### src/rtl/k423_if_pkg.sv
// k423_if_pkg: shared types and fetch-group geometry helpers for the IF-stage
// PC generator.
//   redir_src_t   - which source drives the next PC
//   pcgen_state_t - PC generator FSM state
//   off_w()       - lane-offset width for a given fetch width (0 when FETCH_W=1)
//   lane_w()      - lane-index port width (never below 1)
//   grp_bytes()   - bytes covered by one fetch group
package k423_if_pkg;

    typedef enum logic [1:0] {
        REDIR_NONE = 2'd0,
        REDIR_EXCP = 2'd1,
        REDIR_BJU  = 2'd2,
        REDIR_BPU  = 2'd3
    } redir_src_t;

    typedef enum logic [1:0] {
        ST_IDLE = 2'd0,
        ST_RUN  = 2'd1,
        ST_HOLD = 2'd2
    } pcgen_state_t;

    function automatic int unsigned off_w(input int unsigned fw);
        return (fw <= 1) ? 0 : $clog2(fw);
    endfunction

    function automatic int unsigned lane_w(input int unsigned fw);
        return (off_w(fw) == 0) ? 1 : off_w(fw);
    endfunction

    function automatic int unsigned grp_bytes(input int unsigned fw);
        return fw * 4;
    endfunction

    localparam int unsigned DEF_FETCH_W   = 2;
    localparam int unsigned DEF_OFF_W     = off_w(DEF_FETCH_W);
    localparam int unsigned DEF_GRP_BYTES = grp_bytes(DEF_FETCH_W);

endpackage

### src/rtl/k423_if_lane_mask.sv
// k423_if_lane_mask: combinational valid-lane mask for one fetch group.
//   off      : lane of the group start PC (lanes below it are not fetched)
//   bpu_tkn  : a predicted-taken branch sits in this group
//   bpu_lane : lane holding that branch (lanes after it are squashed)
//   mask     : one bit per lane, 1 = instruction valid
module k423_if_lane_mask
    import k423_if_pkg::*;
#(
    parameter int unsigned FETCH_W = 2
) (
    input  logic [lane_w(FETCH_W)-1:0] off,
    input  logic                       bpu_tkn,
    input  logic [lane_w(FETCH_W)-1:0] bpu_lane,
    output logic [FETCH_W-1:0]         mask
);

    localparam int unsigned LW = lane_w(FETCH_W);

    logic [31:0] off_ext;
    logic [31:0] lane_ext;

    always_comb begin
        off_ext  = {{(32-LW){1'b0}}, off};
        lane_ext = {{(32-LW){1'b0}}, bpu_lane};
        mask     = '0;
        for (int unsigned i = 0; i < FETCH_W; i++) begin
            mask[i] = (i >= off_ext) && (!bpu_tkn || (i <= lane_ext));
        end
    end

endmodule

### src/rtl/utils_adder32.sv
// utils_adder32: plain 32-bit adder with carry-in.
//   a, b : operands
//   ci   : carry in
//   sum  : a + b + ci modulo 2^32
module utils_adder32 (
    input  logic [31:0] a,
    input  logic [31:0] b,
    input  logic        ci,
    output logic [31:0] sum
);

    always_comb begin
        sum = a + b + {31'd0, ci};
    end

endmodule

### src/rtl/k423_if_pcgen_mf.sv
// k423_if_pcgen_mf: multi-fetch PC generator at the head of the IF stage.
//   clk_i, rst_i         - clock, synchronous active-high reset
//   pcu_clear_pc_i       - load CLEAR_PC and drop any pending redirect
//   pcu_stall_pc_i       - freeze pc; excp/bju redirects are parked in HOLD
//   pc_vld_o / if_rdy_i  - fetch-group handshake
//   excp_*, bju_*, bpu_* - redirect requests (excp > bju > bpu)
//   bpu_br_lane_i        - lane of the predicted-taken branch
//   pc_o, lane_mask_o    - current group start PC and its valid lanes
//   pc_misalign_o        - pc_o[1:0] != 0 while the group is valid
//   next_pc_o            - pc value loaded at the coming clock edge
module k423_if_pcgen_mf
    import k423_if_pkg::*;
#(
    parameter int unsigned          XLEN     = 32,
    parameter int unsigned          FETCH_W  = 2,
    parameter logic [XLEN-1:0]      RST_PC   = 32'h8000_0000,
    parameter logic [XLEN-1:0]      CLEAR_PC = 32'h0000_0000
) (
    input  logic                        clk_i,
    input  logic                        rst_i,
    input  logic                        pcu_clear_pc_i,
    input  logic                        pcu_stall_pc_i,
    output logic                        pc_vld_o,
    input  logic                        if_rdy_i,
    input  logic                        excp_br_tkn_i,
    input  logic [XLEN-1:0]             excp_br_pc_i,
    input  logic                        bju_br_tkn_i,
    input  logic [XLEN-1:0]             bju_br_pc_i,
    input  logic                        bpu_br_tkn_i,
    input  logic [XLEN-1:0]             bpu_br_pc_i,
    input  logic [lane_w(FETCH_W)-1:0]  bpu_br_lane_i,
    output logic [XLEN-1:0]             pc_o,
    output logic [FETCH_W-1:0]          lane_mask_o,
    output logic                        pc_misalign_o,
    output logic [XLEN-1:0]             next_pc_o
);

    localparam int unsigned OFF_W  = off_w(FETCH_W);
    localparam int unsigned LW     = lane_w(FETCH_W);
    localparam int unsigned ALIGN  = OFF_W + 2;
    localparam logic [XLEN-1:0] ALIGN_MASK = XLEN'((64'd1 << ALIGN) - 64'd1);
    localparam logic [31:0]     STRIDE     = 32'(grp_bytes(FETCH_W));

    pcgen_state_t    state_q, state_d;
    logic [XLEN-1:0] pc_q, pc_d;
    logic [XLEN-1:0] pend_q, pend_d;
    logic            pc_vld_q;
    logic            hs;
    redir_src_t      src;
    logic [XLEN-1:0] base;
    logic [31:0]     seq_sum;
    logic [XLEN-1:0] seq_next;
    logic [XLEN-1:0] redir_tgt;
    logic [LW-1:0]   off;
    logic [FETCH_W-1:0] mask_raw;

    // Sequential successor is computed from the group-aligned base, so a
    // misaligned pc still advances to the next aligned group.
    assign base = pc_q & ~ALIGN_MASK;

    utils_adder32 u_seq_add (
        .a   (32'(base)),
        .b   (STRIDE),
        .ci  (1'b0),
        .sum (seq_sum)
    );

    assign seq_next = seq_sum[XLEN-1:0];

    generate
        if (OFF_W > 0) begin : g_off
            assign off = pc_q[ALIGN-1:2];
        end else begin : g_no_off
            assign off = '0;
        end
    endgenerate

    k423_if_lane_mask #(
        .FETCH_W (FETCH_W)
    ) u_lane_mask (
        .off      (off),
        .bpu_tkn  (bpu_br_tkn_i),
        .bpu_lane (bpu_br_lane_i),
        .mask     (mask_raw)
    );

    assign hs = pc_vld_q & if_rdy_i;

    // Redirect source for this cycle; stall parks excp/bju instead of applying.
    always_comb begin
        src = REDIR_NONE;
        if (!pcu_clear_pc_i && !pcu_stall_pc_i) begin
            if (excp_br_tkn_i)
                src = REDIR_EXCP;
            else if (bju_br_tkn_i)
                src = REDIR_BJU;
            else if (state_q != ST_HOLD && hs && bpu_br_tkn_i)
                src = REDIR_BPU;
        end
    end

    always_comb begin
        case (src)
            REDIR_EXCP: redir_tgt = excp_br_pc_i;
            REDIR_BJU:  redir_tgt = bju_br_pc_i;
            REDIR_BPU:  redir_tgt = bpu_br_pc_i;
            default:    redir_tgt = seq_next;
        endcase
    end

    always_comb begin
        pc_d    = pc_q;
        pend_d  = pend_q;
        state_d = state_q;
        if (pcu_clear_pc_i) begin
            pc_d    = CLEAR_PC;
            pend_d  = '0;
            state_d = ST_RUN;
        end else if (src == REDIR_EXCP || src == REDIR_BJU) begin
            // A fresh redirect supersedes any parked one.
            pc_d    = redir_tgt;
            state_d = ST_RUN;
        end else if (pcu_stall_pc_i) begin
            if (excp_br_tkn_i) begin
                pend_d  = excp_br_pc_i;
                state_d = ST_HOLD;
            end else if (bju_br_tkn_i) begin
                pend_d  = bju_br_pc_i;
                state_d = ST_HOLD;
            end else if (state_q == ST_IDLE) begin
                state_d = ST_RUN;
            end
        end else if (state_q == ST_HOLD) begin
            pc_d    = pend_q;
            state_d = ST_RUN;
        end else begin
            state_d = ST_RUN;
            if (hs)
                pc_d = redir_tgt;
        end
    end

    always_ff @(posedge clk_i) begin
        if (rst_i) begin
            state_q  <= ST_IDLE;
            pc_q     <= RST_PC;
            pend_q   <= '0;
            pc_vld_q <= 1'b0;
        end else begin
            state_q  <= state_d;
            pc_q     <= pc_d;
            pend_q   <= pend_d;
            pc_vld_q <= (state_d != ST_IDLE);
        end
    end

    assign pc_vld_o      = pc_vld_q;
    assign pc_o          = pc_q;
    assign next_pc_o     = pc_d;
    assign lane_mask_o   = mask_raw & {FETCH_W{pc_vld_q}};
    assign pc_misalign_o = pc_vld_q & (|pc_q[1:0]);

endmodule

### config.mk
export PLATFORM = asap7
export DESIGN_NAME = k423_if_pcgen_mf
export DESIGN_NICKNAME = d
export VERILOG_FILES = /design/src/rtl/k423_if_pkg.sv /design/src/rtl/k423_if_lane_mask.sv /design/src/rtl/utils_adder32.sv /design/src/rtl/k423_if_pcgen_mf.sv
export SDC_FILE = /design/constraint.sdc
export NUM_CORES = 1
export LEC_CHECK = 0
export BUFFER_PORTS_ARGS = -buffer_cell BUFx2_ASAP7_75t_R
export CAP_MARGIN = 20
export CORE_UTILIZATION = 45
export CORNER = BC
export CTS_CLUSTER_SIZE = 24
export DETAILED_ROUTE_END_ITERATION = 8
export GPL_ROUTABILITY_DRIVEN = 0
export HOLD_SLACK_MARGIN = 6.0
export PLACE_DENSITY = 0.71
export SYNTH_ARGS = -nofsm -noshare
export SYNTH_HDL_FRONTEND = slang
export SYNTH_SLANG_ARGS = --single-unit
### constraint.sdc
# times in ps, capacitances in fF
create_clock -name clk_i -period 660 [get_ports clk_i]
set_input_delay 132 -clock clk_i [delete_from_list [all_inputs] [get_ports clk_i]]
set_output_delay 132 -clock clk_i [all_outputs]
set_load 5 [all_outputs]
==> results of run 1 <==
cell families after synthesis:
group                     count (synthesis)  share of synthesized area [%]
xor gates and xnor gates                  9                          1.688
DFF                                      67                          22.62
AOI/OAI and AO/OA                       289                          42.72
and+or+nand+nor                         229                          24.42
buffers and inverters                   121                          8.557
registers in the layout, indices dropped and copies added (netlist names):
signal    flops
state_q       2
pc_vld_o      1
pend_q       32
pc_o         32
worst register-to-register path: cells and delay by family, from the launching register on:
kind | cells | stage delay [ps]
AO/OA/AOI/OAI | 3 | 122
buffers and inverters | 1 | 26
flip-flops | 1 | 37
AND/OR/NAND/NOR | 2 | 105
metrics by stage:
| step | instance area [sq um] | setup slack [ps] | util [%] |
|---|---|---|---|
| global placement | 97.45 | 115.6 | 51.19 |
| finish | 99.79 | 103.3 | 52.42 |
| detailed placement | 97.45 | 115.6 | 51.19 |
| floorplan | 86.39 | 202.8 | - |
| global route | 99.79 | 94.83 | 52.42 |
| CTS | 99.79 | 113.9 | 52.42 |
how the worst max path moves through the flow:
stage / endpoint / depth (start not counted) / slack [ps] / startpoint
finish: next_pc_o[31] / 9 / 103 / pcu_clear_pc_i
global route: next_pc_o[31] / 9 / 95 / pcu_clear_pc_i
CTS: next_pc_o[31] / 9 / 114 / pcu_clear_pc_i
detailed placement: next_pc_o[31] / 9 / 116 / pcu_clear_pc_i
global placement: next_pc_o[31] / 9 / 116 / pcu_clear_pc_i
floorplan: next_pc_o[13] / 9 / 203 / pcu_clear_pc_i
cells in the final DEF (no fill, tap or decap), drive strengths merged, types with 7 or more instances in the layout:
cell	instances
AOI221	7
AO31	10
OAI21	16
OR4	15
OA211	55
BUF	191
DFFHQN	67
XNOR2	9
AO222	7
AOI21	9
NOR2	13
OR2	16
AOI22	7
NAND2	56
AOI211	12
OR3	20
AND4	12
OA21	44
AO32	12
AO221	32
AND3	26
AND2	59
AO21	59
OA31	10
INV	57
power groups by stage:
stage	logic [W]	clock network, W	registers (W)
after floorplan	0.000112	0	0.000173
after global placement	0.000146	0	0.000175
after detailed placement	0.000146	0	0.000175
after CTS	0.000146	0.000152	0.000169
after global routing	0.000152	0.000157	0.000170
final	0.000148	0.000152	0.000169
layout make-up:
cell class / count / area [sq um]
clock inverter: 1 / 0.07290
clock buffer: 14 / 2.260
timing repair buffer: 177 / 12.98
inverter: 56 / 2.449
tap: 102 / 2.974
multi-input combinational: 527 / 59.52
fill: 1060 / 90.57
sequential: 67 / 19.54
per-layer routing:
metal  GRT usage, %  wire [microns]  up-vias
M1                -               -     2916
M2            30.48             961     4185
M3            23.18            1191      781
M4            4.150             402      126
M5            3.586             110        0
M6                0               0        0
M7                0               0        -
==> key figures, run 1 <==
Final layout
  • Nets@finish: about 940
  • Fraction of layout cells with a size suffix above 1: 48.57%
  • ANT cells: 0
  • Layout Cells excl Fill: roughly 940
  • Synth-to-layout area growth: 15.51%

Worst setup path
  • Max FO, Critical Path: 29
  • Top cell by count, worst path: BUFx2
  • Kind of cell adding the most delay to the critical path: simple AND/OR/NAND/NOR gates
  • Slowest-stage cell, CP: AND3x1
  • Reg-to-reg critical path endpoint: pc_o[22]
  • WS Path Type: in -> out
  • Worst Path Buf+Inv: 3
  • Slowest stage delay, CP: 53 ps
  • R2R depth: 6
  • R2R Setup Slk: ~360 ps
  • Setup crit start kind: primary input
  • CP Cell Sequence: BUFx2 > NOR2x1 > BUFx3 > AND3x1 > AO32x1 > OA31x2 > OR4x1 > AO21x1 > BUFx2
  • Worst EP arrival: 425 ps
  • Required @ worst endpoint: around 530 ps
  • Crit. End Element: output port
  • FF-to-FF Start: pc_vld_o

Power
  • Sw Ratio: between 30% and 40%
  • Switching pwr: approximately 0.00015 W
  • Clk network pwr share: 32.4%
  • Internal power: around 0.00032 W
  • Sequential share of power: 36.1%
  • Power Density: approximately 4700 mW/mm^2
  • Combinational power share: about a third
  • Leak Pwr: around 61 nW
  • Tot Pwr: 0.0004689 W
  • Worst VDD drop: 1.344 mV

Global route
  • First-pass GRT wire length: between 3000 and 4000 microns
  • Grt ovf: 0
  • Largest net degree at the start of global routing: 60
  • Vias in the first global route: ~7100
  • Tot GR Track Use: about an eighth

Placed design
  • Placed cells: 929
  • IO buf count: about 170
  • Dpl hpwl: roughly 2000 microns

Clocking
  • Clock Tree Buf Depth: 2
  • CTS Sinks: 67
  • TritonCTS Buffers: 9
  • Post-CTS Setup Repair Bufs: 0
  • Clock-pin slew on the worst setup and hold paths: 18 ps
  • Hold-fix buffers, CTS: 0
  • CTS H-Tree Depth: 3
  • Later-pin clock latency in the skew report: ~48 ps
  • CTS tree: done
  • Post-cts sizing count: 0
  • Root buffer cell: BUFx4

Timing
  • Final Hold Viols: 0
  • Final setup viols: 0
  • Final worst path period share: between 80 and 90%
  • Setup TNS: 0 ps
  • Worst hold margin: just over 40 ps
  • Maximum clock frequency: 1796 MHz
  • Layout Skew: a little under 3 ps
  • Slew headroom: 37.95%
  • RSZ-0062 raised after global routing: false
  • Max Slew Vio Count: 0
  • Tightest Pin Transition: approximately 200 ps
  • Fin crit period: around 560 ps

Synth
  • Leading cell types by count after synthesis: DFFHQNx1, AND2x2, AO21x1, BUFx2
  • Syn Inst Count: approximately 720
  • Post-synth ARST share: 0%
  • Area leader, netlist: DFFHQNx1
  • Post-synthesis cell area: 86.39 sq um
  • Syn nets: just over 800
  • Area contributors post-synth: DFFHQNx1, OA211x2, AND2x2, AO21x1, NAND2x1
  • #FFs+latches synth: 67
  • Synth unique cells: 39
  • Top-count cell post-synth: DFFHQNx1
  • Sequential share of the synthesized area: 22.62%
  • Syn avg cell area: ~0.12 sq um
  • Most common flop cell mapped by yosys: DFFHQNx1
  • Yosys top cell area share: a little under a quarter
  • Yosys warning total: 1

Routing
  • Via count: approximately 8000
  • DRC Markers: 0
  • Post-route ant nets: 0
  • DRT Wirelength: ~2700 microns
  • DR iter-0 viols: approximately 230
  • Vias per cell: 8.483
  • Drt first pass iters: 4
  • WL per Instance: 2.823 microns

Flow run
  • Maximum Capacitance Violations: 0

Floorplan
  • Die ar.: 251.4 sq um
  • Initial core utilization: a little under half
  • Core Box Area: 190.4 sq um
  • Num rows: between 50 and 60
  • Chip Height: around 16 microns
  • Die X: approximately 16 microns
  • IO Count: about 170

Hold path
  • Hold path start: pend_q[17]
  • Hold Path End: pend_q[17]
  • Worst Hold Class: reg -> reg
  • Hold Path Depth: 1

Outcome
  • Status: completed
No activity file was read; power rests on OpenSTA's default activity.
==> inputs of run 2 (changes only) <==
--- a/config.mk
+++ b/config.mk
@@ -13,7 +13,7 @@
 export DETAILED_ROUTE_END_ITERATION = 8
 export GPL_ROUTABILITY_DRIVEN = 0
 export HOLD_SLACK_MARGIN = 6.0
-export PLACE_DENSITY = 0.71
+export PLACE_DENSITY = 0.74
 export SYNTH_ARGS = -nofsm -noshare
 export SYNTH_HDL_FRONTEND = slang
 export SYNTH_SLANG_ARGS = --single-unit
==> constraint.sdc (replaced) <==
# times in ps, capacitances in fF
create_clock -name clk_i -period 500 [get_ports clk_i]
set_input_delay 100 -clock clk_i [delete_from_list [all_inputs] [get_ports clk_i]]
set_output_delay 100 -clock clk_i [all_outputs]
set_load 5 [all_outputs]
==> key figures, run 2 (synthesis gave the netlist of run 1 again) <==
Placed design
  • Dpl hpwl: 1999 microns (+1.8%)
  • IO buf count: 172 (unchanged)

Worst setup path
  • Slowest stage delay, CP: 49 ps (-4 ps)
  • FF-to-FF Start: pc_o[5]
  • Setup crit start kind: primary input
  • Worst EP arrival: 360 ps (-65 ps)
  • CP Cell Sequence: BUFx2 > OR2x2 > NAND2x1 > OA21x2 > AO221x1 > AO31x2 > AND2x2 > BUFx2
  • Max FO, Critical Path: 24 (-17%)
  • Reg-to-reg critical path endpoint: pc_o[30]
  • Required @ worst endpoint: 400 ps (-128 ps)
  • WS Path Type: in -> out
  • Crit. End Element: output port
  • R2R depth: 6 (unchanged)
  • Slowest-stage cell, CP: OA21x2
  • Top cell by count, worst path: BUFx2
  • R2R Setup Slk: 209 ps (-155 ps)

Hold path
  • Worst Hold Class: reg -> reg
  • Hold path start: pend_q[17]
  • Hold Path Depth: 1 (unchanged)
  • Hold Path End: pend_q[17]

Global route
  • First-pass GRT wire length: 3837 microns (-0.90%)
  • Largest net degree at the start of global routing: 60 (unchanged)
  • Grt ovf: 0 (unchanged)
  • Tot GR Track Use: 12.49% (-0.043 points)
  • Vias in the first global route: 7126 (+1.0%)

Floorplan
  • Die ar.: 251.4 sq um (unchanged)
  • IO Count: 173 (unchanged)
  • Initial core utilization: 45.38% (unchanged)
  • Num rows: 51 (unchanged)
  • Die X: 15.86 microns (unchanged)
  • Core Box Area: 190.4 sq um (unchanged)
  • Chip Height: 15.86 microns (unchanged)

Clocking
  • Clock Tree Buf Depth: 2 (unchanged)
  • Clock-pin slew on the worst setup and hold paths: 18 ps (about the same)
  • CTS tree: done
  • Post-cts sizing count: 0 (unchanged)
  • Root buffer cell: BUFx4
  • Post-CTS Setup Repair Bufs: 0 (unchanged)
  • TritonCTS Buffers: 9 (unchanged)
  • CTS Sinks: 67 (unchanged)
  • CTS H-Tree Depth: 3 (unchanged)
  • Hold-fix buffers, CTS: 0 (unchanged)
  • Later-pin clock latency in the skew report: 48 ps (about the same)

Routing
  • M4 wire len: 425 microns (+5.7%)
  • Via count: 8026 (+0.22%)
  • Drt first pass iters: 4 (unchanged)
  • Vias per cell: 8.422 (-0.72%)
  • DRC Markers: 0 (unchanged)
  • Post-route ant nets: 0 (unchanged)
  • DR iter-0 viols: 259 (+14%)
  • Routed wire length on M3: 1140 microns (-4.3%)
  • WL per Instance: 2.779 microns (-1.6%)
  • M2 wire length: 951 microns (-1.0%)
  • DRT Wirelength: 2648 microns (-0.64%)

Timing
  • Fin crit period: around 460 ps
  • Layout Skew: 2.626 ps (-0.2616 ps)
  • Final Hold Viols: 0 (unchanged)
  • Final setup viols: 0 (unchanged)
  • Tightest Pin Transition: 204.9 ps (+6.372 ps)
  • Maximum clock frequency: approximately 2200 MHz
  • Max Slew Vio Count: 0 (unchanged)
  • Final worst path period share: 91.97%
  • RSZ-0062 raised after global routing: false
  • Slew headroom: 35.96% (-2.0 points)
  • Setup TNS: 0 ps (unchanged)

Final layout
  • Final Core Density: 52.80% (+0.38 points)
  • Synth-to-layout area growth: 16.36%
  • Most frequent cells in the layout: BUFx2, DFFHQNx1, AND2x2, AO21x1, INVx1
  • Commonest non-fill, non-tap cell in the layout: BUFx2
  • Nets@finish: 951 (+0.85%)
  • ANT cells: 0 (unchanged)
  • Fraction of layout cells with a size suffix above 1: 49.12% (+0.54 points)

Outcome
  • Status: completed

Power
  • Leak Pwr: 61.60 nW (+1.0%)
  • Worst VDD drop: 2.123 mV (+58%)
  • Power Density: 6165 mW/mm^2 (+31%)

Flow run
  • Maximum Capacitance Violations: 0 (unchanged)
[run 2: worst max path at each step]
| stage | from | end | slack, ps |
|---|---|---|---|
| 6_report | excp_br_tkn_i | next_pc_o[22] | 40 |
| 5_1_grt | excp_br_tkn_i | next_pc_o[22] | 33 |
| 4_1_cts | excp_br_tkn_i | next_pc_o[22] | 47 |
| 3_5_place_dp | excp_br_tkn_i | next_pc_o[22] | 47 |
| 3_3_place_gp | excp_br_tkn_i | next_pc_o[22] | 53 |
| 2_1_floorplan | pcu_clear_pc_i | next_pc_o[13] | 107 |
[run 2: layer usage]
layer / up-vias / GRT usage (%) / share of wire (%)
M1: 2934 / - / -
M2: 4185 / 29.99 / 36
M3: 758 / 22.38 / 43
M4: 138 / 5.279 / 16
M5: 11 / 3.817 / 4.5
M6: 0 / 0 / 0.42
M7: - / 0 / 0
[run 2: power breakdown]
group	leakage, nW	internal, W	switching (W)
clock	2.05	0.000120	0.0000803
sequential	10.9	0.000213	0.0000106
combinational	48.6	0.0000892	0.000107
total	61.6	0.000422	0.000197
[run 2: through the flow]
step / hold WS, ps / power [W] / instances / instance area, sq um / setup WS, ps
3_5_place_dp: 41.33 / 0.0004242 / 937 / 98.15 / 47.45
3_3_place_gp: 41.45 / 0.0004238 / 937 / 98.15 / 53.16
6_report: 41.91 / 0.0006196 / 953 / 100.5 / 40.16
4_1_cts: 41.55 / 0.0006184 / 953 / 100.5 / 47.29
2_1_floorplan: 38.77 / 0.0003756 / 715 / 86.39 / 106.8
5_1_grt: 42.59 / 0.0006336 / 953 / 100.5 / 33.03
[run 2: final cells by class]
cell class              count  area (sq um)
inverters                  56         2.449
clock buffers              15         2.289
fillers                  1033         89.84
flip-flops and latches     67         19.54
repair buffers            185         13.68
clock inverters             1       0.07290
multi-input cells         527         59.52
well taps                 102         2.974
[run 2: critical path, delay by kind of cell]
family	cells	cell delay, ps
and+or+nand+nor	3	96
buffers and inverters	2	48
AOI/OAI and AO/OA	3	104
==> inputs of run 3 (changes only) <==
--- a/config.mk
+++ b/config.mk
@@ -13,6 +13,7 @@
 export DETAILED_ROUTE_END_ITERATION = 8
 export GPL_ROUTABILITY_DRIVEN = 0
 export HOLD_SLACK_MARGIN = 6.0
+export MAX_ROUTING_LAYER = M5
 export PLACE_DENSITY = 0.74
 export SYNTH_ARGS = -nofsm -noshare
 export SYNTH_HDL_FRONTEND = slang
==> key figures, run 3 (synthesis gave the netlist of run 1 again) <==
Outcome
  • Status: completed

Worst setup path
  • R2R depth: 6 (unchanged)
  • Reg-to-reg critical path endpoint: pc_o[30]
  • Worst EP arrival: 358 ps (-2 ps)
  • R2R Setup Slk: 208 ps (about the same)
  • FF-to-FF Start: pc_o[5]
  • Required @ worst endpoint: 400 ps (about the same)
  • WS Path Type: in -> out
  • Setup crit start kind: primary input
  • Max FO, Critical Path: 24 (unchanged)
  • Crit. End Element: output port

Hold path
  • Worst Hold Class: reg -> reg
  • Hold Path End: pend_q[17]
  • Hold Path Depth: 1 (unchanged)
  • Hold path start: pend_q[17]

Floorplan
  • IO Count: 173 (unchanged)
  • Initial core utilization: 45.38% (unchanged)
  • Core Box Area: 190.4 sq um (unchanged)
  • Die ar.: 251.4 sq um (unchanged)
  • Chip Height: 15.86 microns (unchanged)
  • Die X: 15.86 microns (unchanged)
  • Num rows: 51 (unchanged)

Timing
  • Final setup viols: 0 (unchanged)
  • Slew headroom: 36.67% (+0.72 points)
  • RSZ-0062 raised after global routing: false
  • Max Slew Vio Count: 0 (unchanged)
  • Setup TNS: 0 ps (unchanged)
  • Final worst path period share: 91.55% (-0.42 points)
  • Worst hold margin: 42.54 ps (+0.6367 ps)
  • Final Hold Viols: 0 (unchanged)
  • Layout Skew: 3.382 ps (+0.7560 ps)
  • Maximum clock frequency: 2185 MHz (+0.45%)
  • Fin crit period: 457.8 ps (-2.077 ps)
  • Tightest Pin Transition: 202.6 ps (-2.294 ps)

Final layout
  • Fraction of layout cells with a size suffix above 1: 49.12% (unchanged)
  • FILL cells: 1064 (+3.0%)
  • Final Core Density: 52.75% (-0.054 points)
  • Commonest non-fill, non-tap cell in the layout: BUFx2
  • Synth-to-layout area growth: 16.24%
  • Most frequent cells in the layout: BUFx2, DFFHQNx1, AND2x2, AO21x1, INVx1
  • Layout Cells excl Fill: 953 (unchanged)
  • ANT cells: 0 (unchanged)
  • Nets@finish: 951 (unchanged)

Clocking
  • Post-cts sizing count: 0 (unchanged)
  • Hold-fix buffers, CTS: 0 (unchanged)
  • CTS H-Tree Depth: 3 (unchanged)
  • CTS tree: done
  • Root buffer cell: BUFx4
  • TritonCTS Buffers: 9 (unchanged)
  • Later-pin clock latency in the skew report: 49 ps (about the same)
  • CTS Sinks: 67 (unchanged)
  • Clock Tree Buf Depth: 2 (unchanged)
  • Post-CTS Setup Repair Bufs: 0 (unchanged)
  • Clock-pin slew on the worst setup and hold paths: 18 ps (about the same)

Routing
  • DR iter-0 viols: 291 (+12%)
  • Via count: 8046 (+0.25%)
  • Vias per cell: 8.443 (+0.25%)
  • DRT Wirelength: 2651 microns (+0.11%)
  • Drt first pass iters: 5 (+1)
  • Post-route ant nets: 0 (unchanged)
  • DRC Markers: 0 (unchanged)
  • WL per Instance: 2.782 microns (+0.11%)

Placed design
  • IO buf count: 172 (unchanged)
  • Placed cells: 937 (unchanged)
  • Dpl hpwl: 2007 microns (+0.37%)

Flow run
  • Maximum Capacitance Violations: 0 (unchanged)

Power
  • Power Density: 6113 mW/mm^2 (-0.84%)
  • Clk network pwr share: 31.7% (-0.7 points)
  • Combinational power share: 31.9% (+0.3 points)
  • Sequential share of power: 36.4% (+0.3 points)
  • Internal power: 0.0004091 W (-3.1%)
  • Worst VDD drop: 2.339 mV (+10%)
  • Switching pwr: 0.0002046 W (+3.6%)
  • Sw Ratio: 33.33% (+1.5 points)
  • Leak Pwr: 61.50 nW (-0.18%)

Global route
  • Vias in the first global route: 7241 (+1.6%)
  • First-pass GRT wire length: 3878 microns (+1.1%)
  • Largest net degree at the start of global routing: 60 (unchanged)
  • Tot GR Track Use: 16.29% (+3.8 points)
  • Grt ovf: 0 (unchanged)
[run 3: cell count changes in the layout (fill, tap and decap cells not counted)]
cell    delta
BUFx12     -1
BUFx2      -1
INVx5      +2
[run 3: stage by stage]
step           setup WS (ps)  area [sq um]  total power [W]
6_report               42.23         100.4        0.0006138
5_1_grt                37.24         100.4        0.0006238
4_1_cts                47.62         100.4        0.0006104
3_5_place_dp           47.76         98.15        0.0004243
3_3_place_gp           52.75         98.15        0.0004238
2_1_floorplan          106.8         86.39        0.0003756
[run 3: critical path, cell delays in order]
cell,delay (ps)
BUFx2,28
OR2x2,42
NAND2x1,41
OA21x2,49
AO221x1,36
AO31x2,18
AND2x2,14
BUFx2,19
[run 3: metal layers]
layer  global-route usage [%]  share of wire [%]  vias up  wire, microns
M1                          -                  -     2933              -
M3                      22.38                 43      753           1131
M4                      4.373                 16      146            419
M5                      4.213                5.0        0            132
M2                      30.55                 36     4214            967
M6                          -                  0        0              0
M7                          -                  0        -              0
[run 3: layout make-up]
class                      count  area, sq um  share of cell area, %
clock buffer                  13        1.983                  1.975
clock inverter                 3       0.2770                 0.2759
inverter                      56        2.449                  2.439
multi-input combinational    527        59.52                  59.27
sequential                    67        19.54                  19.46
tap                          102        2.974                  2.962
timing repair buffer         185        13.68                  13.62
[run 3: worst max-delay path by stage]
stage / startpoint / end / slack, ps / cells past startpoint
2_1_floorplan: pcu_clear_pc_i / next_pc_o[13] / 107 / 9
3_3_place_gp: excp_br_tkn_i / next_pc_o[22] / 53 / 8
3_5_place_dp: excp_br_tkn_i / next_pc_o[22] / 48 / 8
4_1_cts: excp_br_tkn_i / next_pc_o[22] / 48 / 8
5_1_grt: excp_br_tkn_i / next_pc_o[22] / 37 / 8
6_report: excp_br_tkn_i / next_pc_o[22] / 42 / 8
[run 3: power by group through the flow]
stage	combinational [W]	sequential, W	clock (W)
4_1_cts	0.000194	0.000223	0.000193
6_report	0.000196	0.000223	0.000195
3_3_place_gp	0.000193	0.000230	0
2_1_floorplan	0.000148	0.000228	0
3_5_place_dp	0.000194	0.000230	0
5_1_grt	0.000202	0.000224	0.000198
